## src/rtl/bcd_pkg.sv

```systemverilog
// Shared constants and types for packed-BCD arithmetic.
//   BCD_MAX     : largest legal decimal digit value
//   BCD_ADJ     : correction added to a binary digit sum that overflows 9
//   bcd_digit_t : one 4-bit BCD digit
package bcd_pkg;
  localparam logic [3:0] BCD_MAX = 4'd9;
  localparam logic [3:0] BCD_ADJ = 4'd6;

  typedef logic [3:0] bcd_digit_t;
endpackage

```

## src/rtl/bcd_digit_adder.sv

```systemverilog
// Single-digit BCD adder, purely combinational.
//   a, b : BCD digits (values above 9 are flagged on bad, still summed)
//   ci   : carry-in, weight 1
//   s    : corrected BCD sum digit
//   co   : decimal carry-out
//   bad  : a or b is not a legal BCD digit
module bcd_digit_adder
  import bcd_pkg::*;
(
  input  bcd_digit_t a,
  input  bcd_digit_t b,
  input  logic       ci,
  output bcd_digit_t s,
  output logic       co,
  output logic       bad
);
  logic [4:0] u;
  logic [4:0] u_adj;

  always_comb begin
    // 5 bits covers the worst illegal case 15 + 15 + 1 = 31.
    u     = {1'b0, a} + {1'b0, b} + {4'd0, ci};
    u_adj = u + {1'b0, BCD_ADJ};
    if (u > {1'b0, BCD_MAX}) begin
      s  = u_adj[3:0];
      co = 1'b1;
    end else begin
      s  = u[3:0];
      co = 1'b0;
    end
    bad = (a > BCD_MAX) || (b > BCD_MAX);
  end
endmodule

```

## src/rtl/two_decimal_adder.sv

```systemverilog
// Two-digit packed-BCD adder with registered outputs (1-cycle latency,
// one operand set accepted every cycle).
//   clk  : rising-edge clock
//   rst  : asynchronous active-high reset
//   A, B : packed-BCD operands, [7:4] tens, [3:0] units
//   Cin  : decimal carry-in
//   S    : registered packed-BCD sum, modulo 100
//   Cout : registered decimal carry-out (sum >= 100)
//   err  : registered flag, some input nibble exceeded 9
module two_decimal_adder
  import bcd_pkg::*;
(
  input  logic       clk,
  input  logic       rst,
  input  logic [7:0] A,
  input  logic [7:0] B,
  input  logic       Cin,
  output logic [7:0] S,
  output logic       Cout,
  output logic       err
);
  bcd_digit_t units_s, tens_s;
  logic       c1, tens_co;
  logic       units_bad, tens_bad;

  logic [7:0] s_d, s_q;
  logic       cout_d, cout_q;
  logic       err_d, err_q;

  bcd_digit_adder u_units (
    .a   (A[3:0]),
    .b   (B[3:0]),
    .ci  (Cin),
    .s   (units_s),
    .co  (c1),
    .bad (units_bad)
  );

  bcd_digit_adder u_tens (
    .a   (A[7:4]),
    .b   (B[7:4]),
    .ci  (c1),
    .s   (tens_s),
    .co  (tens_co),
    .bad (tens_bad)
  );

  always_comb begin
    s_d    = {tens_s, units_s};
    cout_d = tens_co;
    err_d  = units_bad | tens_bad;
  end

  always_ff @(posedge clk or posedge rst) begin
    if (rst) begin
      s_q    <= 8'h00;
      cout_q <= 1'b0;
      err_q  <= 1'b0;
    end else begin
      s_q    <= s_d;
      cout_q <= cout_d;
      err_q  <= err_d;
    end
  end

  assign S    = s_q;
  assign Cout = cout_q;
  assign err  = err_q;
endmodule

```

## config.mk

```make
export PLATFORM = ihp-sg13g2
export DESIGN_NAME = two_decimal_adder
export DESIGN_NICKNAME = d
export VERILOG_FILES = /design/src/rtl/bcd_pkg.sv /design/src/rtl/bcd_digit_adder.sv /design/src/rtl/two_decimal_adder.sv
export SDC_FILE = /design/constraint.sdc
export NUM_CORES = 1
export LEC_CHECK = 0
export BUFFER_PORTS_ARGS = -buffer_cell sg13g2_buf_4
export CAP_MARGIN = 20
export CELL_PAD_IN_SITES_DETAIL_PLACEMENT = 2
export CELL_PAD_IN_SITES_GLOBAL_PLACEMENT = 2
export CORE_MARGIN = 22
export CORE_UTILIZATION = 34
export DETAILED_ROUTE_END_ITERATION = 10
export GPL_TIMING_DRIVEN = 1
export HOLD_SLACK_MARGIN = 0.15
export PLACE_DENSITY = 0.79
export SLEW_MARGIN = 5
export SYNTH_ARGS = -nofsm -noshare
export SYNTH_HDL_FRONTEND = slang
export SYNTH_SLANG_ARGS = --single-unit
```

## constraint.sdc

```tcl
create_clock -name clk -period 2.2 [get_ports clk]
set_clock_uncertainty 0.2 [all_clocks]
set_input_delay 0 -clock clk [delete_from_list [all_inputs] [get_ports clk]]
set_output_delay 0 -clock clk [all_outputs]
set_load 0.005 [all_outputs]
```

==> results of run 1 <==
## logic make-up after synthesis
kind of cell | count (synthesis) | share of synthesized area
simple gates | 89 | 0.3657
compound gates | 48 | 0.2143
buf+inv | 21 | 0.1012
xor+xnor | 15 | 0.09562
flops | 10 | 0.2151
mux | 1 | 0.007968
## Yosys cell counts (4+ instances only)
| master | number |
|---|---|
| nor4_1 | 9 |
| nor2_1 | 21 |
| o21ai_1 | 22 |
| buf_8 | 4 |
| a21oi_1 | 14 |
| xnor2_1 | 12 |
| buf_4 | 4 |
| inv_1 | 9 |
| nand2_1 | 14 |
| dfrbpq_1 | 10 |
| nand3_1 | 9 |
| and2_1 | 7 |
| nor3_1 | 10 |
| a221oi_1 | 7 |
| buf_1 | 4 |
## power by group through the flow
| stage | Sequential (µW) | Clock (µW) | Combinational [µW] |
|---|---|---|---|
| after global routing | 283 | 94.8 | 254 |
| after detailed placement | 284 | 0 | 205 |
| after floorplan | 283 | 0 | 120 |
| final | 281 | 86.3 | 231 |
| after CTS | 282 | 90.2 | 228 |
| after global placement | 283 | 0 | 198 |
## area by class of cell
type / count / area, µm²
inverters: 9 / 48.99
clock buffers: 3 / 43.55
multi-input cells: 153 / 1559
repair buffers: 65 / 820.1
flip-flops and latches: 10 / 489.9
fillers: 471 / 3516
## routing by layer
layer	share of wire	global-route usage	routed length [µm]
Metal5	0	0	0
Metal4	0.021	0	139
Metal2	0.59	0.1603	3934
Metal3	0.39	0.07769	2612
## state kept, by name, indices dropped and copies added, names as in the netlist
signal,cells
Cout,1
err,1
S,8
## tightest hold or removal path, cell delays in order
cell,delay [ps]
buf_4,60
nor2_1,130
nor3_2,120
nor3_1,120
a221oi_1,60
## metrics by stage
stage / worst slack, ps / power (µW) / util / instances / hold slack (ps)
finish: 109.1 / 599.0 / 0.4571 / 240 / 159.5
CTS: 35.73 / 600.2 / 0.4501 / 234 / 152.0
global route: 1.995 / 631.6 / 0.4571 / 240 / 200.1
detailed placement: 246.1 / 489.6 / 0.4031 / 215 / -30.92
global placement: 332.2 / 480.8 / 0.4031 / 215 / -37.16
floorplan: 573.4 / 402.2 / - / 184 / -125.9
## worst min-delay path by stage
| stage | to | start |
|---|---|---|
| 2_1_floorplan | S[3]$_DFF_PP0_ | A[3] |
| 3_3_place_gp | S[0]$_DFF_PP0_ | Cin |
| 5_1_grt | S[2]$_DFF_PP0_ | A[2] |
| 4_1_cts | S[5]$_DFF_PP0_ | A[5] |
| 6_report | S[5]$_DFF_PP0_ | A[5] |
| 3_5_place_dp | S[0]$_DFF_PP0_ | Cin |
## what timing repair did
action,4_1_cts,5_1_grt
setup buffers,0,6
hold buffers,16,0
hold endpoints to repair,12,0
setup endpoints to repair,0,2
gates resized for setup,0,2
==> impl_metrics.toml, run 1 <==
[clock_network]
clock-root-buffer = "buf_4"
clock-sinks = 10
cts.htree.levels = 1
clockBufferDepth = 2
clk_pin_slew_ps = 40
numCtsBuffers = 3
cts_tree = "done"

[sta]
maxSlewHeadroom = 0.8775
slew_viol_final = 0
drv_fanout = 0
tightest_slew_ps = 307.1
period_minus_slack_ps = 2091
fin_setup_tns_ps = 0
post-route-period-util = 0.9504
setup_viol = 0
rsz0062_at_grt = "false"
finalHoldViolCount = 0
fmax_mhz = 478.3

[placed_design]
gp_congestion = 0.5146
dp_hpwl_um = 5455
port_buffers = 28
post_dp_cell_area_um2 = 2611

[route]
drt_iter0_markers = 54
vias_per_cell = 6.450
ant_nets = 0
wl_um = 6686
wl_per_cell_um = 27.86
num_vias = 1548
dr.pass1.iters = 4
drcViolationCount = 0

[worst_setup_path]
cp-startpoint = "Cin"
critical_path_class = "in -> reg"
critical-path-max-stage-delay_ps = 390
critical_path_required_ps = 2050
critPathMaxFanout = 6
worst_ep_arrival_time_ps = 1940
cp-end-kind = "flip-flop"
endpoint = "Cout$_DFF_PP0_"
startpoint_type = "input port"
crit_slowest_cell = "dlygate4sd3_1"
path_delay_family = "buffers and inverters"
worst-path-buf-inv = 4
path_depth = 12
path_cells = "dlygate4sd3_1 -> buf_4 -> o21ai_1 -> and3_2 -> a221oi_1 -> buf_1 -> or4_1 -> nor2_1 -> nand2_1 -> o21ai_1 -> a22oi_1 -> dlygate4sd3_1"

[synth]
synthesis.area_um2 = 2277
synth_nets = 203
yosys-top-cells-area = "dfrbpq_1, o21ai_1, xnor2_1, nor2_1, a21oi_1"
ys_types = 30
synth_top_area_share = 0.2151
ys.flop_type = "dfrbpq_1"
avgSynthCellArea_um2 = 12.38
synthCells = 184
ys_warn_count = 1
yosys.area.top_type = "dfrbpq_1"
synth-seq-area-share = 0.2151
synth-seq-cells = 10

[final_layout]
syn_to_final_growth_pct = 30.04
final_cell_mix = "buf_4, o21ai_1, nor2_1, buf_1, dlygate4sd3_1"
final_common_cell = "buf_4"
layout.nets = 261
num_antenna_cells = 0
layout-drive-gt1-share = 0.1542
design_area_um2 = 2961

[status]
outcome = "finished, final reports clean"

[hold_path]
whs_path_depth = 5
hold_class = "in -> reg"

[pwr]
power_frac_clock = 0.144
combinationalPowerShare = 0.386
swShare = 0.2629
power.density_nw_per_um2 = 202.3
p_leak_uw = 0.2293
p_switching_uw = 157.5
ir_worst_vdd_v = 0.001284
seqPwrFrac = 0.470
p_int_uw = 441.3

[grt]
antenna_found_initial = 0
grt_max_degree = 9
grt_first_pass_wirelength_um = 10440
track_usage = 0.05677
grt_pass1_vias = 1605
overflow = 0

[die]
die_x_um = 125.8
io_pins = 29
die-area_um2 = 15830
die_h_um = 125.8
initial_core_util = 0.3515
rows = 21
taps = 0
core_area_um2 = 6477

[job]
maxCapViolCount = 0
Power figures use the tool's default switching activity.
==> run 2, diff against run 1 <==
--- a/config.mk
+++ b/config.mk
@@ -15,6 +15,7 @@
 export GPL_TIMING_DRIVEN = 1
 export HOLD_SLACK_MARGIN = 0.15
 export PLACE_DENSITY = 0.79
+export REMOVE_ABC_BUFFERS = 1
 export SLEW_MARGIN = 5
 export SYNTH_ARGS = -nofsm -noshare
 export SYNTH_HDL_FRONTEND = slang
==> run 2 against run 1 <==
Power grew 3.3%. Worst setup slack lost 25 ps. Non-clock buffer count grew 3. Highest routed layer is now Metal5.
==> impl_metrics.toml, run 2 (synthesis results as in run 1) <==
[status]
outcome = "finished, final reports clean"

[worst_setup_path]
cp-end-kind = "flip-flop"
critical-path-max-stage-delay_ps = 350
crit_slowest_cell = "dlygate4sd3_1"
startpoint_type = "input port"
path_delay_family = "buffers and inverters"
worst-path-buf-inv = 4
critical_path_required_ps = 2050
worst_ep_arrival_time_ps = 1960
path_cells = "dlygate4sd3_1 -> buf_4 -> o21ai_1 -> and3_2 -> a221oi_1 -> or3_2 -> xor2_1 -> buf_1 -> buf_1 -> and3_1 -> o21ai_1 -> nand3_1"
critical_path_class = "in -> reg"
critPathMaxFanout = 8

[sta]
finalHoldViolCount = 0
slew_viol_final = 0
post-route-period-util = 0.9616
drv_fanout = 0
maxSlewHeadroom = 0.8713
fmax_mhz = 472.7
period_minus_slack_ps = 2116
setup_viol = 0
whs_ps = 204.9
tightest_slew_ps = 322.8

[die]
core_area_um2 = 6477
die_x_um = 125.8
taps = 0
io_pins = 29
die_h_um = 125.8
rows = 21
die-area_um2 = 15830
initial_core_util = 0.3515

[hold_path]
hp-start = "S[5]$_DFF_PP0_"
hold_class = "reg -> out"
holdPathEnd = "S[5]"
whs_path_depth = 1

[grt]
track_usage = 0.05877
grt_pass1_vias = 1661
overflow = 0
grt_max_degree = 9
grt_first_pass_wirelength_um = 10760
antenna_found_initial = 0

[route]
wl_per_cell_um = 28.51
vias_per_cell = 6.407
dr.pass1.iters = 4
drcViolationCount = 0
ant_nets = 0
drt_iter0_markers = 83
wl_um = 6927
num_vias = 1557

[clock_network]
numCtsBuffers = 3
cts_tree = "done"
clk_pin_slew_ps = 40
clock-root-buffer = "buf_4"
clockBufferDepth = 2
cts.htree.levels = 1
clock-sinks = 10

[pwr]
ir_worst_vdd_v = 0.001250
power.density_nw_per_um2 = 205.1
p_leak_uw = 0.2280
finalPower_uw = 619.1

[final_layout]
layout-drive-gt1-share = 0.1523
final_cell_mix = "buf_4, o21ai_1, nor2_1, dlygate4sd3_1, buf_1"
syn_to_final_growth_pct = 32.59
n_fill_cell = 458
layout.nets = 264
final_common_cell = "buf_4"
num_antenna_cells = 0
largest_reg_flops = 8

[placed_design]
dp_hpwl_um = 5149
port_buffers = 28
gp_congestion = 0.4917

[job]
maxCapViolCount = 0
==> run 2: changes by cell type in the layout (fill, tap and decap cells not counted) <==
| cell | before | now |
|---|---|---|
| buf_1 | 21 | 20 |
| dlygate4sd3_1 | 16 | 20 |
==> run 2: worst max-delay path by stage <==
| stage | startpoint | end | slack (ps) | depth (start not counted) |
|---|---|---|---|---|
| detailed placement | B[1] | S[7]$_DFF_PP0_ | 140 | 10 |
| finish | Cin | S[6]$_DFF_PP0_ | 80 | 12 |
| global route | Cin | S[7]$_DFF_PP0_ | -40 | 10 |
| floorplan | B[0] | S[7]$_DFF_PP0_ | 590 | 8 |
| CTS | Cin | S[7]$_DFF_PP0_ | 20 | 10 |
| global placement | B[1] | S[7]$_DFF_PP0_ | 290 | 10 |
==> run 2: repair_timing <==
| item | in CTS | in global routing |
|---|---|---|
| hold buffers | 20 | 0 |
| setup endpoints to repair | 0 | 3 |
| setup buffers | 0 | 6 |
| endpoints found under the hold margin | 20 | 0 |
| resized for setup | 0 | 2 |
==> run 2: report_power, final <==
group / switching [µW] / internal, µW / total [µW]
clock: 36.8 / 49.9 / 87.0
combinational: 121 / 131 / 252
sequential: 5.21 / 275 / 280
total: 163 / 456 / 619
==> run 2: cell type report <==
type	instances	area, µm²	share of cell area
multi-input cells	153	1559	0.5162
inverters	9	48.99	0.01623
flip-flops and latches	10	489.9	0.1623
clock buffers	3	43.55	0.01442
repair buffers	68	878.2	0.2909
==> run 2: metal layers <==
metal | vias to the layer above | track usage | routed length [µm]
Metal5 | - | 0 | 13
Metal4 | 2 | 0 | 79
Metal3 | 26 | 0.09075 | 3055
Metal2 | 738 | 0.1522 | 3778
Metal1 | 791 | - | -
==> run 2: stage by stage <==
stage | worst slack (ps) | instances | setup TNS, ps | util | cell area (µm²)
5_1_grt | -44.40 | 243 | -114.8 | 0.4661 | 3019
6_report | 84.41 | 243 | 0 | 0.4661 | 3019
3_3_place_gp | 289.6 | 214 | 0 | 0.4020 | 2604
2_1_floorplan | 592.5 | 172 | 0 | - | 2096
3_5_place_dp | 137.9 | 214 | 0 | 0.4020 | 2604
4_1_cts | 19.96 | 237 | 0 | 0.4591 | 2974
==> run 3, diff against run 2 <==
--- a/config.mk
+++ b/config.mk
@@ -7,14 +7,15 @@
 export LEC_CHECK = 0
 export BUFFER_PORTS_ARGS = -buffer_cell sg13g2_buf_4
 export CAP_MARGIN = 20
-export CELL_PAD_IN_SITES_DETAIL_PLACEMENT = 2
+export CELL_PAD_IN_SITES_DETAIL_PLACEMENT = 0
 export CELL_PAD_IN_SITES_GLOBAL_PLACEMENT = 2
 export CORE_MARGIN = 22
-export CORE_UTILIZATION = 34
+export CORE_UTILIZATION = 35
+export CTS_BUF_LIST = sg13g2_buf_4 sg13g2_buf_8
 export DETAILED_ROUTE_END_ITERATION = 10
 export GPL_TIMING_DRIVEN = 1
 export HOLD_SLACK_MARGIN = 0.15
-export PLACE_DENSITY = 0.79
+export PLACE_DENSITY = 0.81
 export REMOVE_ABC_BUFFERS = 1
 export SLEW_MARGIN = 5
 export SYNTH_ARGS = -nofsm -noshare
==> run 3 against run 2 <==
Design area grew 1.3%. Clock power shrank 5.9%. Non-clock buffer count is the same. Sequential cell count is the same. Global-route usage shrank 1.1 points. Cell count is the same. Power shrank 3.2%. Critical endpoint is now S[7]$_DFF_PP0_. Largest power group unchanged.
==> impl_metrics.toml, run 3 (synthesis results as in run 1) <==
[die]
die-area_um2 = 15540
die_h_um = 124.7
rows = 21
core_area_um2 = 6363
taps = 0
io_pins = 29
die_x_um = 124.7
initial_core_util = 0.3579

[grt]
grt_pass1_vias = 1487
grt.busiest_layer = "Metal2"
antenna_found_initial = 0
use_metal4 = 0.0006081
use_metal2 = 0.1198
overflow = 0
use_metal3 = 0.07508
grt_max_degree = 9
grt_first_pass_wirelength_um = 8726
track_usage = 0.04747

[sta]
finalHoldViolCount = 0
fmax_mhz = 472.4
rsz0062_at_grt = "true"
period_minus_slack_ps = 2117
drv_fanout = 0
post-route-period-util = 0.9622
tightest_slew_ps = 266.1
whs_ps = 163.2
worst_slack_ps = 83.25
slew_viol_final = 0
setup_viol = 0
maxSlewHeadroom = 0.8939

[final_layout]
final_common_cell = "buf_4"
largest_reg_flops = 8
num_antenna_cells = 0
syn_to_final_growth_pct = 34.26
layout-drive-gt1-share = 0.1564
n_fill_cell = 407
design_area_um2 = 3057
layout.nets = 264
final_cell_mix = "buf_4, dlygate4sd3_1, o21ai_1, nor2_1, buf_1"

[clock_network]
clockBufferDepth = 2
clock-sinks = 10
cts.htree.levels = 1
numCtsBuffers = 3
clk_pin_slew_ps = 30
clock-root-buffer = "buf_4"
cts_tree = "done"

[route]
drcViolationCount = 0
metal2_length_um = 2887
vias_per_cell = 6.095
metal4RoutedLength_um = 70
drt_iter0_markers = 65
routed-wl-metal3_um = 2380
wl_um = 5337
wl_per_cell_um = 21.96
ant_nets = 0
num_vias = 1481
dr.pass1.iters = 4

[worst_setup_path]
worst_ep_arrival_time_ps = 1960
endpoint = "S[7]$_DFF_PP0_"
startpoint_type = "input port"
critical_path_class = "in -> reg"
cp-end-kind = "flip-flop"
critical_path_required_ps = 2040
critPathMaxFanout = 8
cp-startpoint = "A[2]"

[pwr]
ir_worst_vdd_v = 0.001022
finalPower_uw = 599.5
p_leak_uw = 0.2231
power.density_nw_per_um2 = 196.1

[placed_design]
gp_congestion = 0.5073
post_dp_cell_area_um2 = 2596
dp_hpwl_um = 4242
place_ws_ps = 172.5
port_buffers = 28

[job]
maxCapViolCount = 0

[status]
outcome = "finished, final reports clean"

[hold_path]
hold_class = "in -> reg"
[run 3: cell types whose count changed in the layout (fill, tap and decap cells not counted)]
cell,before,now
buf_1,20,16
nor4_2,1,2
buf_2,0,1
dlygate4sd3_1,20,23
or3_2,1,0
or3_1,1,2
nor4_1,9,8
[run 3: routing by layer]
layer,part of all wire,vias up
Metal1,-,791
Metal4,0.013,0
Metal2,0.54,667
Metal5,0,-
Metal3,0.45,23
[run 3: power by group]
part | internal (µW) | switching, µW
Clock | 49.8 | 31.9
Sequential | 275 | 4.76
Combinational | 129 | 108
Total | 454 | 145
[run 3: worst min path at each step]
stage | startpoint | end | slack, ps | cells after the start
floorplan | A[3] | S[3]$_DFF_PP0_ | -130 | 1
global placement | Cin | S[0]$_DFF_PP0_ | -40 | 2
detailed placement | Cin | S[0]$_DFF_PP0_ | -40 | 2
CTS | B[2] | S[2]$_DFF_PP0_ | 160 | 5
global route | B[2] | S[2]$_DFF_PP0_ | 190 | 5
finish | B[2] | S[2]$_DFF_PP0_ | 160 | 5
[run 3: timing repair]
action / CTS / global route
resized for setup: 0 / 2
setup buffers: 0 / 4
hold buffers: 24 / 0
endpoints found under the hold margin: 20 / 0
endpoints found under the setup margin: 0 / 4
[run 3: layout make-up]
type	instances	area, µm²	area share
clock buffers	3	43.55	0.01424
inverters	9	48.99	0.01602
multi-input cells	153	1568	0.5128
flip-flops and latches	10	489.9	0.1602
repair buffers	68	907.2	0.2967
[run 3: per-stage QoR]
stage | TNS [ps] | cells | utilization
2_1_floorplan | 0 | 172 | -
3_3_place_gp | 0 | 213 | 0.4080
3_5_place_dp | 0 | 213 | 0.4080
4_1_cts | 0 | 240 | 0.4765
5_1_grt | -24.07 | 243 | 0.4805
6_report | 0 | 243 | 0.4805
[run 3: worst max-delay path, cell delays in order]
cell and delay [ps]:
dlygate4sd3_1 350, buf_4 110, inv_1 70, or4_1 260
a221oi_1 250, or3_1 250, xnor2_1 260, a21oi_1 120
a221oi_1 180, o21ai_1 90
